===== src/rtl/aes_pkg.sv =====
// Shared AES constants, round-constant table and key-schedule FSM state type.
package aes_pkg;

   localparam int AES_KEY_W     = 128;
   localparam int AES_WORD_W    = 32;
   localparam int AES128_ROUNDS = 10;

   // Entry i is the Rcon byte used when leaving round key i.
   localparam logic [0:AES128_ROUNDS-1][7:0] RCON = {
      8'h01, 8'h02, 8'h04, 8'h08, 8'h10,
      8'h20, 8'h40, 8'h80, 8'h1b, 8'h36
   };

   typedef enum logic {
      IDLE,
      EXPAND
   } state_e;

endpackage


===== src/rtl/key_expansion_128_if.sv =====
// Key-schedule request and round-key stream bundle; master drives start/key_in.
interface key_expansion_128_if;
   import aes_pkg::*;

   logic                 start;
   logic [AES_KEY_W-1:0] key_in;
   logic                 busy;
   logic                 rk_valid;
   logic [3:0]           rk_idx;
   logic [AES_KEY_W-1:0] round_key;
   logic                 done;

   modport master (
      output start, key_in,
      input  busy, rk_valid, rk_idx, round_key, done
   );

   modport slave (
      input  start, key_in,
      output busy, rk_valid, rk_idx, round_key, done
   );

endinterface


===== src/rtl/key_expansion_128_subword.sv =====
// Combinational AES SubWord: four parallel forward S-box lookups, one per byte.
module key_expansion_128_subword
   import aes_pkg::*;
(
   input  logic [AES_WORD_W-1:0] word_i,
   output logic [AES_WORD_W-1:0] word_o
);

   localparam logic [0:255][7:0] SBOX = {
      128'h637c777bf26b6fc53001672bfed7ab76,
      128'hca82c97dfa5947f0add4a2af9ca472c0,
      128'hb7fd9326363ff7cc34a5e5f171d83115,
      128'h04c723c31896059a071280e2eb27b275,
      128'h09832c1a1b6e5aa0523bd6b329e32f84,
      128'h53d100ed20fcb15b6acbbe394a4c58cf,
      128'hd0efaafb434d338545f9027f503c9fa8,
      128'h51a3408f929d38f5bcb6da2110fff3d2,
      128'hcd0c13ec5f974417c4a77e3d645d1973,
      128'h60814fdc222a908846eeb814de5e0bdb,
      128'he0323a0a4906245cc2d3ac629195e479,
      128'he7c8376d8dd54ea96c56f4ea657aae08,
      128'hba78252e1ca6b4c6e8dd741f4bbd8b8a,
      128'h703eb5664803f60e613557b986c11d9e,
      128'he1f8981169d98e949b1e87e9ce5528df,
      128'h8ca1890dbfe6426841992d0fb054bb16
   };

   assign word_o = {SBOX[word_i[31:24]], SBOX[word_i[23:16]],
                    SBOX[word_i[15:8]],  SBOX[word_i[7:0]]};

endmodule


===== src/rtl/key_expansion_128.sv =====
// Sequential AES-128 key schedule: round keys 0..10 streamed one per clock, first one cycle after start.
// No backpressure; start is ignored while busy and the consumer must take each key in its valid cycle.
module key_expansion_128
   import aes_pkg::*;
#(
   parameter int NUM_ROUNDS = AES128_ROUNDS
)(
   input  logic                clk,
   input  logic                rst,
   key_expansion_128_if.slave  bus
);

   localparam logic [3:0] LAST_IDX = 4'(NUM_ROUNDS);

   state_e               state_q, state_d;
   logic                 busy_q, busy_d;
   logic                 valid_q, valid_d;
   logic                 done_q, done_d;
   logic [3:0]           idx_q, idx_d;
   logic [AES_KEY_W-1:0] rk_q, rk_d;

   logic [AES_WORD_W-1:0] w0, w1, w2, w3;
   logic [AES_WORD_W-1:0] rot_w, sub_w, t_w;
   logic [AES_WORD_W-1:0] n0, n1, n2, n3;
   logic [7:0]            rcon_b;
   logic [AES_KEY_W-1:0]  next_key;

   assign {w0, w1, w2, w3} = rk_q;
   assign rot_w = {w3[23:0], w3[31:24]};

   key_expansion_128_subword u_subword (
      .word_i (rot_w),
      .word_o (sub_w)
   );

   // Past the last round the Rcon lookup is out of table range; next_key is unused there anyway.
   assign rcon_b   = (idx_q < LAST_IDX) ? RCON[idx_q] : 8'h00;
   assign t_w      = sub_w ^ {rcon_b, 24'h000000};
   assign n0       = w0 ^ t_w;
   assign n1       = w1 ^ n0;
   assign n2       = w2 ^ n1;
   assign n3       = w3 ^ n2;
   assign next_key = {n0, n1, n2, n3};

   always_comb begin
      state_d = state_q;
      busy_d  = busy_q;
      valid_d = valid_q;
      done_d  = 1'b0;
      idx_d   = idx_q;
      rk_d    = rk_q;
      case (state_q)
         IDLE: begin
            if (bus.start) begin
               rk_d    = bus.key_in;
               idx_d   = 4'd0;
               valid_d = 1'b1;
               busy_d  = 1'b1;
               state_d = EXPAND;
            end
         end
         EXPAND: begin
            if (idx_q < LAST_IDX) begin
               rk_d   = next_key;
               idx_d  = idx_q + 4'd1;
               done_d = (idx_q == LAST_IDX - 4'd1);
            end else begin
               valid_d = 1'b0;
               busy_d  = 1'b0;
               state_d = IDLE;
            end
         end
         default: state_d = IDLE;
      endcase
   end

   always_ff @(posedge clk or posedge rst) begin
      if (rst) begin
         state_q <= IDLE;
         busy_q  <= 1'b0;
         valid_q <= 1'b0;
         done_q  <= 1'b0;
         idx_q   <= 4'd0;
         rk_q    <= '0;
      end else begin
         state_q <= state_d;
         busy_q  <= busy_d;
         valid_q <= valid_d;
         done_q  <= done_d;
         idx_q   <= idx_d;
         rk_q    <= rk_d;
      end
   end

   assign bus.busy      = busy_q;
   assign bus.rk_valid  = valid_q;
   assign bus.rk_idx    = idx_q;
   assign bus.round_key = rk_q;
   assign bus.done      = done_q;

endmodule


===== src/flat_wrapper.sv =====
// flat-port wrapper written by rule: the top's interface ports become plain ports
module key_expansion_128_flat import aes_pkg::*;
#(
   parameter int NUM_ROUNDS = AES128_ROUNDS
)
  (clk, rst, bus_start, bus_key_in, bus_busy, bus_rk_valid, bus_rk_idx, bus_round_key, bus_done);
  key_expansion_128_if bus_i ();
  input  logic clk;
  input  logic rst;
  input wire logic [$bits(bus_i.start)-1:0] bus_start;
  input wire logic [$bits(bus_i.key_in)-1:0] bus_key_in;
  output wire logic [$bits(bus_i.busy)-1:0] bus_busy;
  output wire logic [$bits(bus_i.rk_valid)-1:0] bus_rk_valid;
  output wire logic [$bits(bus_i.rk_idx)-1:0] bus_rk_idx;
  output wire logic [$bits(bus_i.round_key)-1:0] bus_round_key;
  output wire logic [$bits(bus_i.done)-1:0] bus_done;
  assign bus_i.start = bus_start;
  assign bus_i.key_in = bus_key_in;
  assign bus_busy = bus_i.busy;
  assign bus_rk_valid = bus_i.rk_valid;
  assign bus_rk_idx = bus_i.rk_idx;
  assign bus_round_key = bus_i.round_key;
  assign bus_done = bus_i.done;
  key_expansion_128 #(.NUM_ROUNDS(NUM_ROUNDS)) u_core (.clk(clk), .rst(rst), .bus(bus_i));
endmodule

===== config.mk =====
export PLATFORM = asap7
export DESIGN_NAME = key_expansion_128_flat
export DESIGN_NICKNAME = d
export VERILOG_FILES = /design/src/rtl/aes_pkg.sv /design/src/rtl/key_expansion_128_if.sv /design/src/rtl/key_expansion_128_subword.sv /design/src/rtl/key_expansion_128.sv /design/src/flat_wrapper.sv
export SDC_FILE = /design/constraint.sdc
export NUM_CORES = 1
export LEC_CHECK = 0
export BUFFER_PORTS_ARGS = -buffer_cell BUFx2_ASAP7_75t_R
export CORE_ASPECT_RATIO = 0.7
export CORE_MARGIN = 1
export CORE_UTILIZATION = 40
export CORNER = WC
export DETAILED_ROUTE_END_ITERATION = 8
export GPL_ROUTABILITY_DRIVEN = 0
export PLACE_DENSITY = 0.64
export SYNTH_ARGS = -nofsm -noshare
export SYNTH_HDL_FRONTEND = slang
export SYNTH_SLANG_ARGS = --single-unit

===== constraint.sdc =====
# times in ps, capacitances in fF
create_clock -name clk -period 880 [get_ports clk]
set_clock_uncertainty 20 [all_clocks]
set_input_delay 44 -clock clk [delete_from_list [all_inputs] [get_ports clk]]
set_output_delay 44 -clock clk [all_outputs]
set_load 2 [all_outputs]

Word level (Yosys, flattened, before mapping) --
Memories as Yosys holds them, arrays and structs flattened. Index checks and enable logic that the tools add are counted. Widths: inputs -> output; s select.
Cells by class: add/sub/neg operators 1, order comparisons 6, equality and inequality tests 4, mux-type cells 25, bitwise gates (word level) 11, reductions and logical operators 2
Operators with widths (count):
- $mux 128 | 2
- $pmux 128 s2 | 1
- $xor 32x32->32 | 5
- $mux 8 | 11
- $ge 9x9->1 const B | 4
- $not 8->9 | 4
- $mux 4 | 2
- $pmux 4 s2 | 1
- $mux 1 | 6
- $ne 2x2->1 const B | 3
- $ge 5x5->1 const B | 1
- $not 4->5 | 1
- $add 4x1->4 const B | 1
- $eq 4x4->1 const B | 1
- $lt 4x4->1 const B | 1
- $pmux 1 s2 | 2
- $reduce_and 2->1 | 2
- $not 1->1 | 1
Storage, ports and cells: bits in registers 135, memory bits (read-only) 8320, input port bits 131, output and inout port bits 135, word-level logic and storage cells 59, memories kept 5
Memories:
- (name not given) | words 256, bits a word 8, read ports 1, clocked after memory_dff 0, write ports 0, RTL line key_expansion_128_subword.sv:29 | SBOX[word_i[15:8]], SBOX[word_i[7:0]]};
- (name not given) | words 256, bits a word 8, read ports 1, clocked after memory_dff 0, write ports 0, RTL line key_expansion_128_subword.sv:29
- (name not given) | words 256, bits a word 8, read ports 1, clocked after memory_dff 0, write ports 0, RTL line key_expansion_128_subword.sv:28 | assign word_o = {SBOX[word_i[31:24]], SBOX[word_i[23:16]],
- (name not given) | words 256, bits a word 8, read ports 1, clocked after memory_dff 0, write ports 0, RTL line key_expansion_128_subword.sv:28
- (name not given) | words 16, bits a word 8, read ports 1, clocked after memory_dff 0, write ports 0, RTL line key_expansion_128.sv:37 | assign rcon_b = (idx_q < LAST_IDX) ? RCON[idx_q] : 8'h00;

Logic depth before layout (Yosys ltp) --
Gate-level depths: netlist of the first run.
word-level depth 12, gate-level depth with buffers 14, depth with buffers taken out 10

By module --
From an unflattened synthesis of the first run, not the netlist that was laid out.
Second synthesis, totals: cells, all modules 3110, area, all modules 344.919 um^2
Modules (own cells, without submodules):
- key_expansion_128_subword | times used 1, cells each 2164, area each 214.297 um^2, seq. area each 0.000 um^2
- key_expansion_128 | times used 1, cells each 946, area each 130.622 um^2, seq. area each 51.176 um^2

Least setup slack after synthesis of the first run --
OpenSTA, ideal clock, no wires.
path kind flip-flop to flip-flop, start register u_core.rk_q[20] (netlist: u_core.bus.round_key[20]), end register u_core.rk_q[27] (netlist: u_core.bus.round_key[27]), library setup time 36.0 ps, arrival 652.3 ps, required time 824.0 ps, setup slack 171.8 ps, stages on the path, launching flop included 13, buffers on the path 3, clock period less this slack 708.2 ps, path through DFFASRHQNx1 -> BUFx6f -> BUFx4f -> BUFx3 -> OA211x2 -> OA21x2 -> AO21x1 -> OA33x2 -> AND4x1 -> OR4x1 -> AND4x1 -> NOR2x1 -> AND4x2
On the way: cells in the longest elaborated chain, start to end 11
RTL lines:
- start, declared | RTL line key_expansion_128.sv:20 | logic [AES_KEY_W-1:0] rk_q, rk_d;
- start signal, assigned | RTL line key_expansion_128.sv:91 | rk_q <= rk_d;
- $not 8->9 (not written as such) | RTL line key_expansion_128_subword.sv:28
- $mem_v2 256x8
- $mux 8 (not written as such) (2 in series) | RTL line key_expansion_128_subword.sv:28
- $xor 32x32->32 | RTL line key_expansion_128.sv:38 | assign t_w = sub_w ^ {rcon_b, 24'h000000};
- $xor 32x32->32 | RTL line key_expansion_128.sv:39 | assign n0 = w0 ^ t_w;
- $xor 32x32->32 | RTL line key_expansion_128.sv:40 | assign n1 = w1 ^ n0;
- $xor 32x32->32 | RTL line key_expansion_128.sv:41 | assign n2 = w2 ^ n1;
- $xor 32x32->32 | RTL line key_expansion_128.sv:42 | assign n3 = w3 ^ n2;
- $mux 128 | RTL line key_expansion_128.sv:63 | if (idx_q < LAST_IDX) begin
- $pmux 128 s2 | RTL line key_expansion_128.sv:52 | case (state_q)
No other way between the ends. The select of a mux whose other input is x is not followed. A chain may end at the register's enable or synchronous reset.

Final worst setup path of the first run --
start register u_core.rk_q[4] (netlist: u_core.bus.round_key[4]), end register u_core.rk_q[74] (netlist: u_core.bus.round_key[74])
On the way: cells in the longest elaborated chain, start to end 9
RTL lines (RTL line):
- $not 8->9 (not written as such) | key_expansion_128_subword.sv:29
- $mem_v2 256x8
- $mux 8 (not written as such) (2 in series) | key_expansion_128_subword.sv:29
- $xor 32x32->32 | key_expansion_128.sv:38
- $xor 32x32->32 | key_expansion_128.sv:39
- $xor 32x32->32 | key_expansion_128.sv:40
- $mux 128 | key_expansion_128.sv:63
- $pmux 128 s2 | key_expansion_128.sv:52
No other way between the ends. The select of a mux whose other input is x is not followed.

==> impl_metrics.env, run 1 <==
export IMPL_status="finished clean"
export IMPL_cts_buffer_depth=2
export IMPL_die_h_um=28.13
export IMPL_grt_overflow=0
export IMPL_min_path_cells=5
export IMPL_grt_pass1_vias=32630
export IMPL_finalHoldViolCount=0
export IMPL_fmax_mhz=1209
export IMPL_min_from="bus_key_in[5]"
export IMPL_cts_resized=0
export IMPL_syn_inst=3506
export IMPL_r2r_start="u_core.bus.round_key[4]"
export IMPL_maxCapViolCount=0
export IMPL_diodes=0
export IMPL_n_fill_cell=5009
export IMPL_setup_viol=0
export IMPL_synth_cell_type_count=51
export IMPL_endpoint_kind="register"
export IMPL_r2r_end="u_core.bus.round_key[74]"
export IMPL_root_buffer="BUFx8"
export IMPL_clk_pin_slew_ps=20
export IMPL_synthTopCellsByArea="DFFASRHQNx1 13%, AO21x1 10%, BUFx2 6.9%"
export IMPL_wirelength_mm=14.25
export IMPL_place_ws_ps=85.80
export IMPL_slew_headroom_pct=13.59
export IMPL_crit_buf_inv=2
export IMPL_h_tree_depth=4
export IMPL_cp_data_arrival_time_ps=898
export IMPL_cpMostUsedCell="AO21x1"
export IMPL_cpPeakStageDelay_ps=112
export IMPL_period_share_pct=93.97
export IMPL_vias_per_cell=9.570
export IMPL_die_area_um2=1106
export IMPL_ys_async_sr_fraction_pct=100.0
export IMPL_drc=0
export IMPL_post_synth_top_count_cell="AO21x1"
export IMPL_nets=4060
export IMPL_core_area_um2=965.8
export IMPL_seq_area_frac_synth_pct=13.12
export IMPL_synthTopCellsByCount="446 x AO21x1, 369 x BUFx2, 261 x OA21x2"
export IMPL_vias=40030
export IMPL_grt_pass1_wl_mm=20.39
export IMPL_crit_type="register to register"
export IMPL_synth_area_um2=390.1
export IMPL_drtIter0Drc=1606
export IMPL_grt_max_degree=78
export IMPL_start_util_pct=40.39
export IMPL_die_width_um=39.32
export IMPL_cp_startpoint="u_core.bus.round_key[4]"
export IMPL_path_delay_family="compound AO/OA/AOI/OAI gates"
export IMPL_worstPathCellList="BUFx6f > NOR2x1 > AO22x1 > AO21x1 > AOI22x1 > AO221x1 > AO21x1 > AND4x1 > OR3x1 > OA211x2 > OA21x2 > BUFx2"
export IMPL_start_kind="register"
export IMPL_reg2reg_depth=12
export IMPL_wl_per_cell_um=3.407
export IMPL_ff2ff_setup_slack_ps=53
export IMPL_clk_latency_ps=128
export IMPL_cts_buffers=17
export IMPL_yosysTopAreaCell="DFFASRHQNx1"
export IMPL_cp_slowest_cell="AND4x1"
export IMPL_rows=96
export IMPL_hpwlAfterDp_mm=10.06
export IMPL_rsz0062_at_grt="no"
export IMPL_slew_violations=0
export IMPL_avgSynthCellArea_um2=0.1113
export IMPL_cts_sinks=135
export IMPL_setup_tns_ps=0
export IMPL_drt_pass1_iterations=8
export IMPL_tightest_slew_ps=276.5
export IMPL_area_delta_synth_final_pct=10.64
export IMPL_ys_flop_type="DFFASRHQNx1"
export IMPL_hold_end="u_core.bus.round_key[5]"
export IMPL_cts_tree="built"
export IMPL_numPortBuffers=265
export IMPL_ant_nets=0
export IMPL_hold_class="input port to register"
export IMPL_cp_max_fo=60
export IMPL_finalCriticalPeriod_ps=826.9
export IMPL_pin_count=266
export IMPL_final_layout_size_suffix_gt1_share_pct=42.95
export IMPL_required_ps=951
export IMPL_worst_slack_ps=53.08
export IMPL_ys_ff_latch=135
export IMPL_yosys_area_top_type_share_pct=13.12
export IMPL_grtUsageTotal_pct=14.81
export IMPL_synth_yosys_warnings=1
[routing by layer]
metal  GRT usage [%]  vias to the layer above  wire length (um)
M1                 -                    13800                 -
M2             37.48                    21050              4910
M3             25.48                     4762              6011
M4             7.597                      404              2945
M5             2.488                       10               372
M6           0.06722                        0                13
M7                 0                        -                 0
[layout make-up]
type                            count  area (um^2)  area share (%)
Clock buffer                       20        5.832           1.351
Clock inverter                     12        1.152          0.2669
Inverter                          195        9.010           2.088
Multi-Input combinational cell   2711        293.9           68.10
Sequential cell                   135        51.18           11.86
Tap cell                          241        7.028           1.628
Tie cell                          135        5.905           1.368
Timing Repair Buffer              734        57.55           13.33
[kinds of logic (layout without fill, tap and decap cells)]
group | count (synthesis) | after routing | share of synthesized area (%)
simple gates | 1114 | 1114 | 26.56
fa+ha+maj | 7 | 7 | 0.2355
flops | 135 | 135 | 13.12
xor+xnor | 117 | 117 | 4.822
compound gates | 1473 | 1473 | 43.73
buf+inv | 659 | 961 | 11.52
other cells | 1 | 135 | 0.01121
[flip-flops by register name, indices dropped and copies added, names as in the netlist]
name                  cells
u_core.bus.rk_idx         4
u_core.state_q            1
u_core.bus.busy           1
u_core.bus.done           1
u_core.bus.round_key    128
[worst max-delay path by stage]
| stage | to | slack (ps) | depth (start not counted) |
|---|---|---|---|
| after floorplan | u_core.bus.round_key[27] | 172 | 12 |
| after global placement | u_core.bus.round_key[27] | 92 | 11 |
| after detailed placement | u_core.bus.round_key[57] | 86 | 11 |
| after CTS | u_core.bus.round_key[74] | 67 | 12 |
| after global routing | u_core.bus.round_key[74] | 29 | 12 |
| final | u_core.bus.round_key[74] | 53 | 12 |
[through the flow]
stage	cells	utilization [%]	hold WS, ps	cell area (um^2)
2_1_floorplan	3640	-	29.51	395.9
3_3_place_gp	3882	41.93	60.49	405.0
3_5_place_dp	3882	41.93	60.86	405.0
4_1_cts	4168	44.57	0.1531	430.5
5_1_grt	4183	44.69	0.2659	431.6
6_report	4183	44.69	6.350	431.6
[timing repair]
| item | CTS | global route |
|---|---|---|
| endpoints found under the hold margin | 164 | 15 |
| setup buffers | 0 | 0 |
| hold buffers | 254 | 15 |
[worst min-delay path: cells and delay by family]
kind                   cells  cell delay [ps]
buffers and inverters      2               50
AOI/OAI and AO/OA          1               34
and+or+nand+nor            2               48
[cell usage in the layout, fill, tap and decap left out, drive strengths merged, types with 26 or more instances in the layout]
cell type | netlist | final
OR4 | 95 | 95
OAI21 | 100 | 100
OA22 | 37 | 37
AO21 | 446 | 446
OR5 | 37 | 37
OA211 | 147 | 147
NOR2 | 89 | 89
NAND2 | 207 | 207
AOI211 | 29 | 29
AO22 | 29 | 29
AND2 | 179 | 179
XOR2 | 27 | 27
AOI22 | 26 | 26
BUF | 464 | 754
AND4 | 71 | 71
AND3 | 145 | 145
DFFASRHQN | 135 | 135
OR3 | 183 | 183
XNOR2 | 90 | 90
AO221 | 104 | 104
OA21 | 261 | 261
OR2 | 65 | 65
INV | 195 | 207
AO32 | 96 | 96
TIEHI | 1 | 135
AOI21 | 77 | 77
Power of run 1 is left out: the tool's default activity adds up to more than one toggle a clock period on the data nets, which glitch-free logic cannot reach.
==> run 2: changes to the inputs <==
- BUFFER_PORTS_ARGS: -buffer_cell BUFx2_ASAP7_75t_R -> unset
- DONT_BUFFER_PORTS: unset -> 1
- PLACE_DENSITY: 0.64 -> 0.62
==> run 2 against run 1 <==
Compared with the run above:
- global-route usage barely moved
- cell count fell by 4.0%
- maximum frequency is 4.2% lower
- via count shrank 1.0%
- clock-buffer cell count grew 2
- critical path type unchanged
- die area unchanged
==> impl_metrics.env, run 2 (synthesized netlist as in run 1, its figures left out) <==
export IMPL_wirelength_mm=14.29
export IMPL_start_util_pct=40.39
export IMPL_slew_violations=0
export IMPL_slew_headroom_pct=22.36
export IMPL_pin_count=266
export IMPL_vias=39620
export IMPL_cts_buffer_depth=2
export IMPL_die_area_um2=1106
export IMPL_drtIter0Drc=1408
export IMPL_grt_max_degree=75
export IMPL_fmax_mhz=1158
export IMPL_h_tree_depth=4
export IMPL_core_area_um2=965.8
export IMPL_cts_buffers=17
export IMPL_drc=0
export IMPL_clk_pin_slew_ps=21
export IMPL_routedLengthm2_mm=4.982
export IMPL_largest_reg_flops=128
export IMPL_root_buffer="BUFx8"
export IMPL_postCtsSetupBuffers=0
export IMPL_period_share_pct=98.11
export IMPL_endpoint_kind="register"
export IMPL_wl_per_cell_um=3.556
export IMPL_setup_viol=0
export IMPL_maxCapViolCount=0
export IMPL_drt_pass1_iterations=4
export IMPL_n_fill_cell=4895
export IMPL_die_h_um=28.13
export IMPL_nets=3895
export IMPL_status="finished clean"
export IMPL_cp_max_fo=33
export IMPL_numPortBuffers=0
export IMPL_rsz0062_at_grt="no"
export IMPL_required_ps=946
export IMPL_grt_pass1_vias=31910
export IMPL_finalHoldViolCount=0
export IMPL_finalCriticalPeriod_ps=863.4
export IMPL_grt_overflow=0
export IMPL_ant_nets=0
export IMPL_crit_type="register to register"
export IMPL_start_kind="register"
export IMPL_final_layout_size_suffix_gt1_share_pct=40.52
export IMPL_clk_latency_ps=121
export IMPL_hold_class="input port to register"
export IMPL_die_width_um=39.32
export IMPL_cts_sinks=135
export IMPL_tightest_slew_ps=248.5
export IMPL_vias_per_cell=9.863
export IMPL_hpwlAfterDp_mm=10.11
export IMPL_grtUsageTotal_pct=14.76
export IMPL_setup_tns_ps=0
export IMPL_route_m3_wl_mm=5.913
export IMPL_cp_data_arrival_time_ps=929
export IMPL_grt_pass1_wl_mm=20.32
export IMPL_wl_m4_mm=2.905
export IMPL_cts_tree="built"
export IMPL_final_cell_mix="485 x BUFx2, 445 x AO21x1, 261 x OA21x2"
export IMPL_rows=96
export IMPL_area_delta_synth_final_pct=7.517
export IMPL_diodes=0
export IMPL_layout_commonest_cell="BUFx2"
[run 2: cell count changes in the layout (fill, tap and decap cells not counted), sizes merged]
| cell | before | now |
|---|---|---|
| BUF | 754 | 591 |
| CKINVDC | 0 | 1 |
| INV | 207 | 203 |
[run 2: worst paths after layout]
check                                     startpoint                         to  slack, ps  depth (start not counted)
max in group asynchronous                        rst   u_core.bus.round_key[10]        708                          6
min                                   bus_key_in[59]   u_core.bus.round_key[59]          2                          5
min in group asynchronous                        rst   u_core.bus.round_key[55]         29                          6
min reg2reg                u_core.bus.round_key[123]  u_core.bus.round_key[123]         63                          1
max                         u_core.bus.round_key[19]   u_core.bus.round_key[27]         17                         12
max reg2reg                 u_core.bus.round_key[19]   u_core.bus.round_key[27]         17                         12
[run 2: final cells by class]
cell class	instances	area [um^2]	share of cell area [%]
clock inverters	9	1.035	0.2468
inverters	195	9.040	2.155
repair buffers	569	45.31	10.81
clock buffers	22	5.905	1.408
multi-input cells	2711	294.0	70.10
flip-flops and latches	135	51.18	12.20
well taps	241	7.028	1.676
tie cells	135	5.905	1.408
[run 2: what timing repair did]
item,in CTS,in global routing
hold buffers,375,1
endpoints found under the setup margin,0,1
hold endpoints to repair,179,2
[run 2: stage by stage]
stage	instance area [um^2]	hold WS [ps]	util [%]	std cells	worst slack, ps
after floorplan	395.9	29.51	-	3640	171.8
final	419.4	2.490	43.42	4017	16.59
after global placement	384.9	31.60	39.85	3610	68.09
after global routing	419.4	0.7557	43.42	4017	4.635
after CTS	419.2	0.01733	43.41	4016	32.26
after detailed placement	384.9	31.70	39.85	3610	65.82
[run 2: worst max-delay path, cell delays in order (launching register included)]
cell and delay (ps):
DFFASRHQNx1 128, BUFx3 77, BUFx3 94, XOR2x2 60, OA211x2 49, OA222x2 51, AOI22x1 45, AOI211x1 42
OR4x1 101, AND4x1 51, NOR2x1 16, AND4x2 51, BUFx2 27
[run 2: layer usage]
metal | vias up | part of all wire [%] | track usage [%]
M1 | 13470 | - | -
M2 | 21040 | 35 | 37.36
M3 | 4678 | 41 | 24.83
M4 | 420 | 20 | 7.781
M5 | 8 | 3.3 | 3.088
M6 | 0 | 0.063 | 0
M7 | - | 0 | 0
Power of run 2 is left out for the same reason.
==> run 3: changes to the inputs <==
--- a/constraint.sdc
+++ b/constraint.sdc
@@ -5,2 +5,2 @@
 set_output_delay 44 -clock clk [all_outputs]
-set_load 2 [all_outputs]
+set_load 1 [all_outputs]
==> run 3 against run 2 <==
Compared with the run above:
- sequential share of layout area shrank 0.074 points
- final area grew 0.61%
- hold slack gained 3.3 ps
==> impl_metrics.env, run 3 (synthesized netlist as in run 1, its figures left out) <==
export IMPL_status="finished clean"
export IMPL_h_tree_depth=4
export IMPL_vias_per_cell=9.773
export IMPL_numPortBuffers=0
export IMPL_largest_reg_flops=128
export IMPL_pin_count=266
export IMPL_crit_path_end="u_core.bus.round_key[47]"
export IMPL_drt_pass1_iterations=4
export IMPL_maxCapViolCount=0
export IMPL_rows=96
export IMPL_clk_pin_slew_ps=20
export IMPL_clk_latency_ps=128
export IMPL_tightest_slew_ps=267.8
export IMPL_cp_data_arrival_time_ps=925
export IMPL_final_layout_size_suffix_gt1_share_pct=40.90
export IMPL_layout_commonest_cell="BUFx2"
export IMPL_reg2reg_depth=14
export IMPL_die_h_um=28.13
export IMPL_drc=0
export IMPL_setup_tns_ps=0
export IMPL_cts_sinks=135
export IMPL_finalHoldViolCount=0
export IMPL_ant_nets=0
export IMPL_nets=3923
export IMPL_wl_per_cell_um=3.556
export IMPL_rsz0062_at_grt="no"
export IMPL_endpoint_kind="register"
export IMPL_grt_overflow=0
export IMPL_crit_type="register to register"
export IMPL_cts_buffer_depth=2
export IMPL_required_ps=945
export IMPL_grt_pass1_wl_mm=20.42
export IMPL_grt_pass1_vias=32090
export IMPL_cts_buffers=17
export IMPL_start_util_pct=40.39
export IMPL_cp_max_fo=23
export IMPL_slew_headroom_pct=16.30
export IMPL_die_area_um2=1106
export IMPL_fmax_mhz=1163
export IMPL_die_width_um=39.32
export IMPL_r2r_start="u_core.bus.round_key[2]"
export IMPL_grtUsageTotal_pct=14.87
export IMPL_area_delta_synth_final_pct=8.175
export IMPL_r2r_end="u_core.bus.round_key[47]"
export IMPL_drtIter0Drc=1641
export IMPL_finalCriticalPeriod_ps=859.9
export IMPL_ff2ff_setup_slack_ps=20
export IMPL_setup_viol=0
export IMPL_diodes=0
export IMPL_hold_class="input port to register"
export IMPL_finalCoreUtilization_pct=43.69
export IMPL_core_area_um2=965.8
export IMPL_grt_max_degree=75
export IMPL_vias=39530
export IMPL_cts_tree="built"
export IMPL_hpwlAfterDp_mm=10.21
export IMPL_final_cell_mix="509 x BUFx2, 445 x AO21x1, 261 x OA21x2"
export IMPL_slew_violations=0
export IMPL_period_share_pct=97.72
export IMPL_root_buffer="BUFx8"
export IMPL_start_kind="register"
export IMPL_wirelength_mm=14.38
export IMPL_cp_startpoint="u_core.bus.round_key[2]"
-- run 3: cell types whose count changed in the layout (fill, tap and decap cells not counted), moves of 2 or more --
cell / before / now
BUFx6f: 36 / 38
BUFx8: 2 / 4
BUFx3: 35 / 33
BUFx2: 485 / 509
BUFx10: 1 / 3
-- run 3: per-layer routing --
metal / wire, um / part of all wire [%] / global-route usage (%) / vias up
M7: 0 / 0 / 0 / -
M6: 5 / 0.035 / 0 / 0
M5: 520 / 3.6 / 3.357 / 12
M4: 3098 / 22 / 8.806 / 435
M3: 5867 / 41 / 24.59 / 4616
M2: 4892 / 34 / 36.99 / 20940
M1: - / - / - / 13530
-- run 3: worst min path at each step --
stage | from | to | slack, ps | cells past startpoint
2_1_floorplan | bus_key_in[46] | u_core.bus.round_key[46] | 30 | 2
5_1_grt | bus_key_in[100] | u_core.bus.round_key[100] | 1 | 5
4_1_cts | bus_key_in[55] | u_core.bus.round_key[55] | 0.05 | 4
3_3_place_gp | bus_key_in[46] | u_core.bus.round_key[46] | 31 | 2
3_5_place_dp | bus_key_in[46] | u_core.bus.round_key[46] | 32 | 2
6_report | bus_key_in[101] | u_core.bus.round_key[101] | 6 | 5
-- run 3: per-stage QoR --
step / hold slack, ps / area (um^2) / cells / setup slack, ps
global placement: 31.49 / 386.9 / 3635 / 86.84
finish: 5.786 / 421.9 / 4045 / 20.09
global route: 1.113 / 421.9 / 4045 / 8.684
detailed placement: 31.55 / 386.9 / 3635 / 84.33
floorplan: 29.51 / 395.9 / 3640 / 171.8
CTS: 0.05003 / 421.7 / 4042 / 34.30
-- run 3: cell type report --
type	instances	area [um^2]
multi-input combinational	2711	293.9
timing repair buffer	597	47.62
tap	241	7.028
inverter	195	9.025
fill	4987	543.8
clock inverter	8	0.9331
clock buffer	23	6.342
tie	135	5.905
sequential	135	51.18
-- run 3: worst max-delay path, cell delays in order, from the launching register on --
cell and delay (ps):
DFFASRHQNx1 125, BUFx5 78, NOR3x1 53, BUFx2 49, AO21x1 31, AO22x2 36
AOI221x1 44, AO22x1 54, AO21x1 34, OR4x1 95, XNOR2x2 67, OA33x2 40
BUFx2 28, OA21x2 31, BUFx2 26
-- run 3: repair_timing --
action	4_1_cts	5_1_grt
setup buffers	0	0
hold endpoints to repair	171	3
endpoints found under the setup margin	0	0
hold buffers	376	3
Power of run 3 is left out for the same reason.
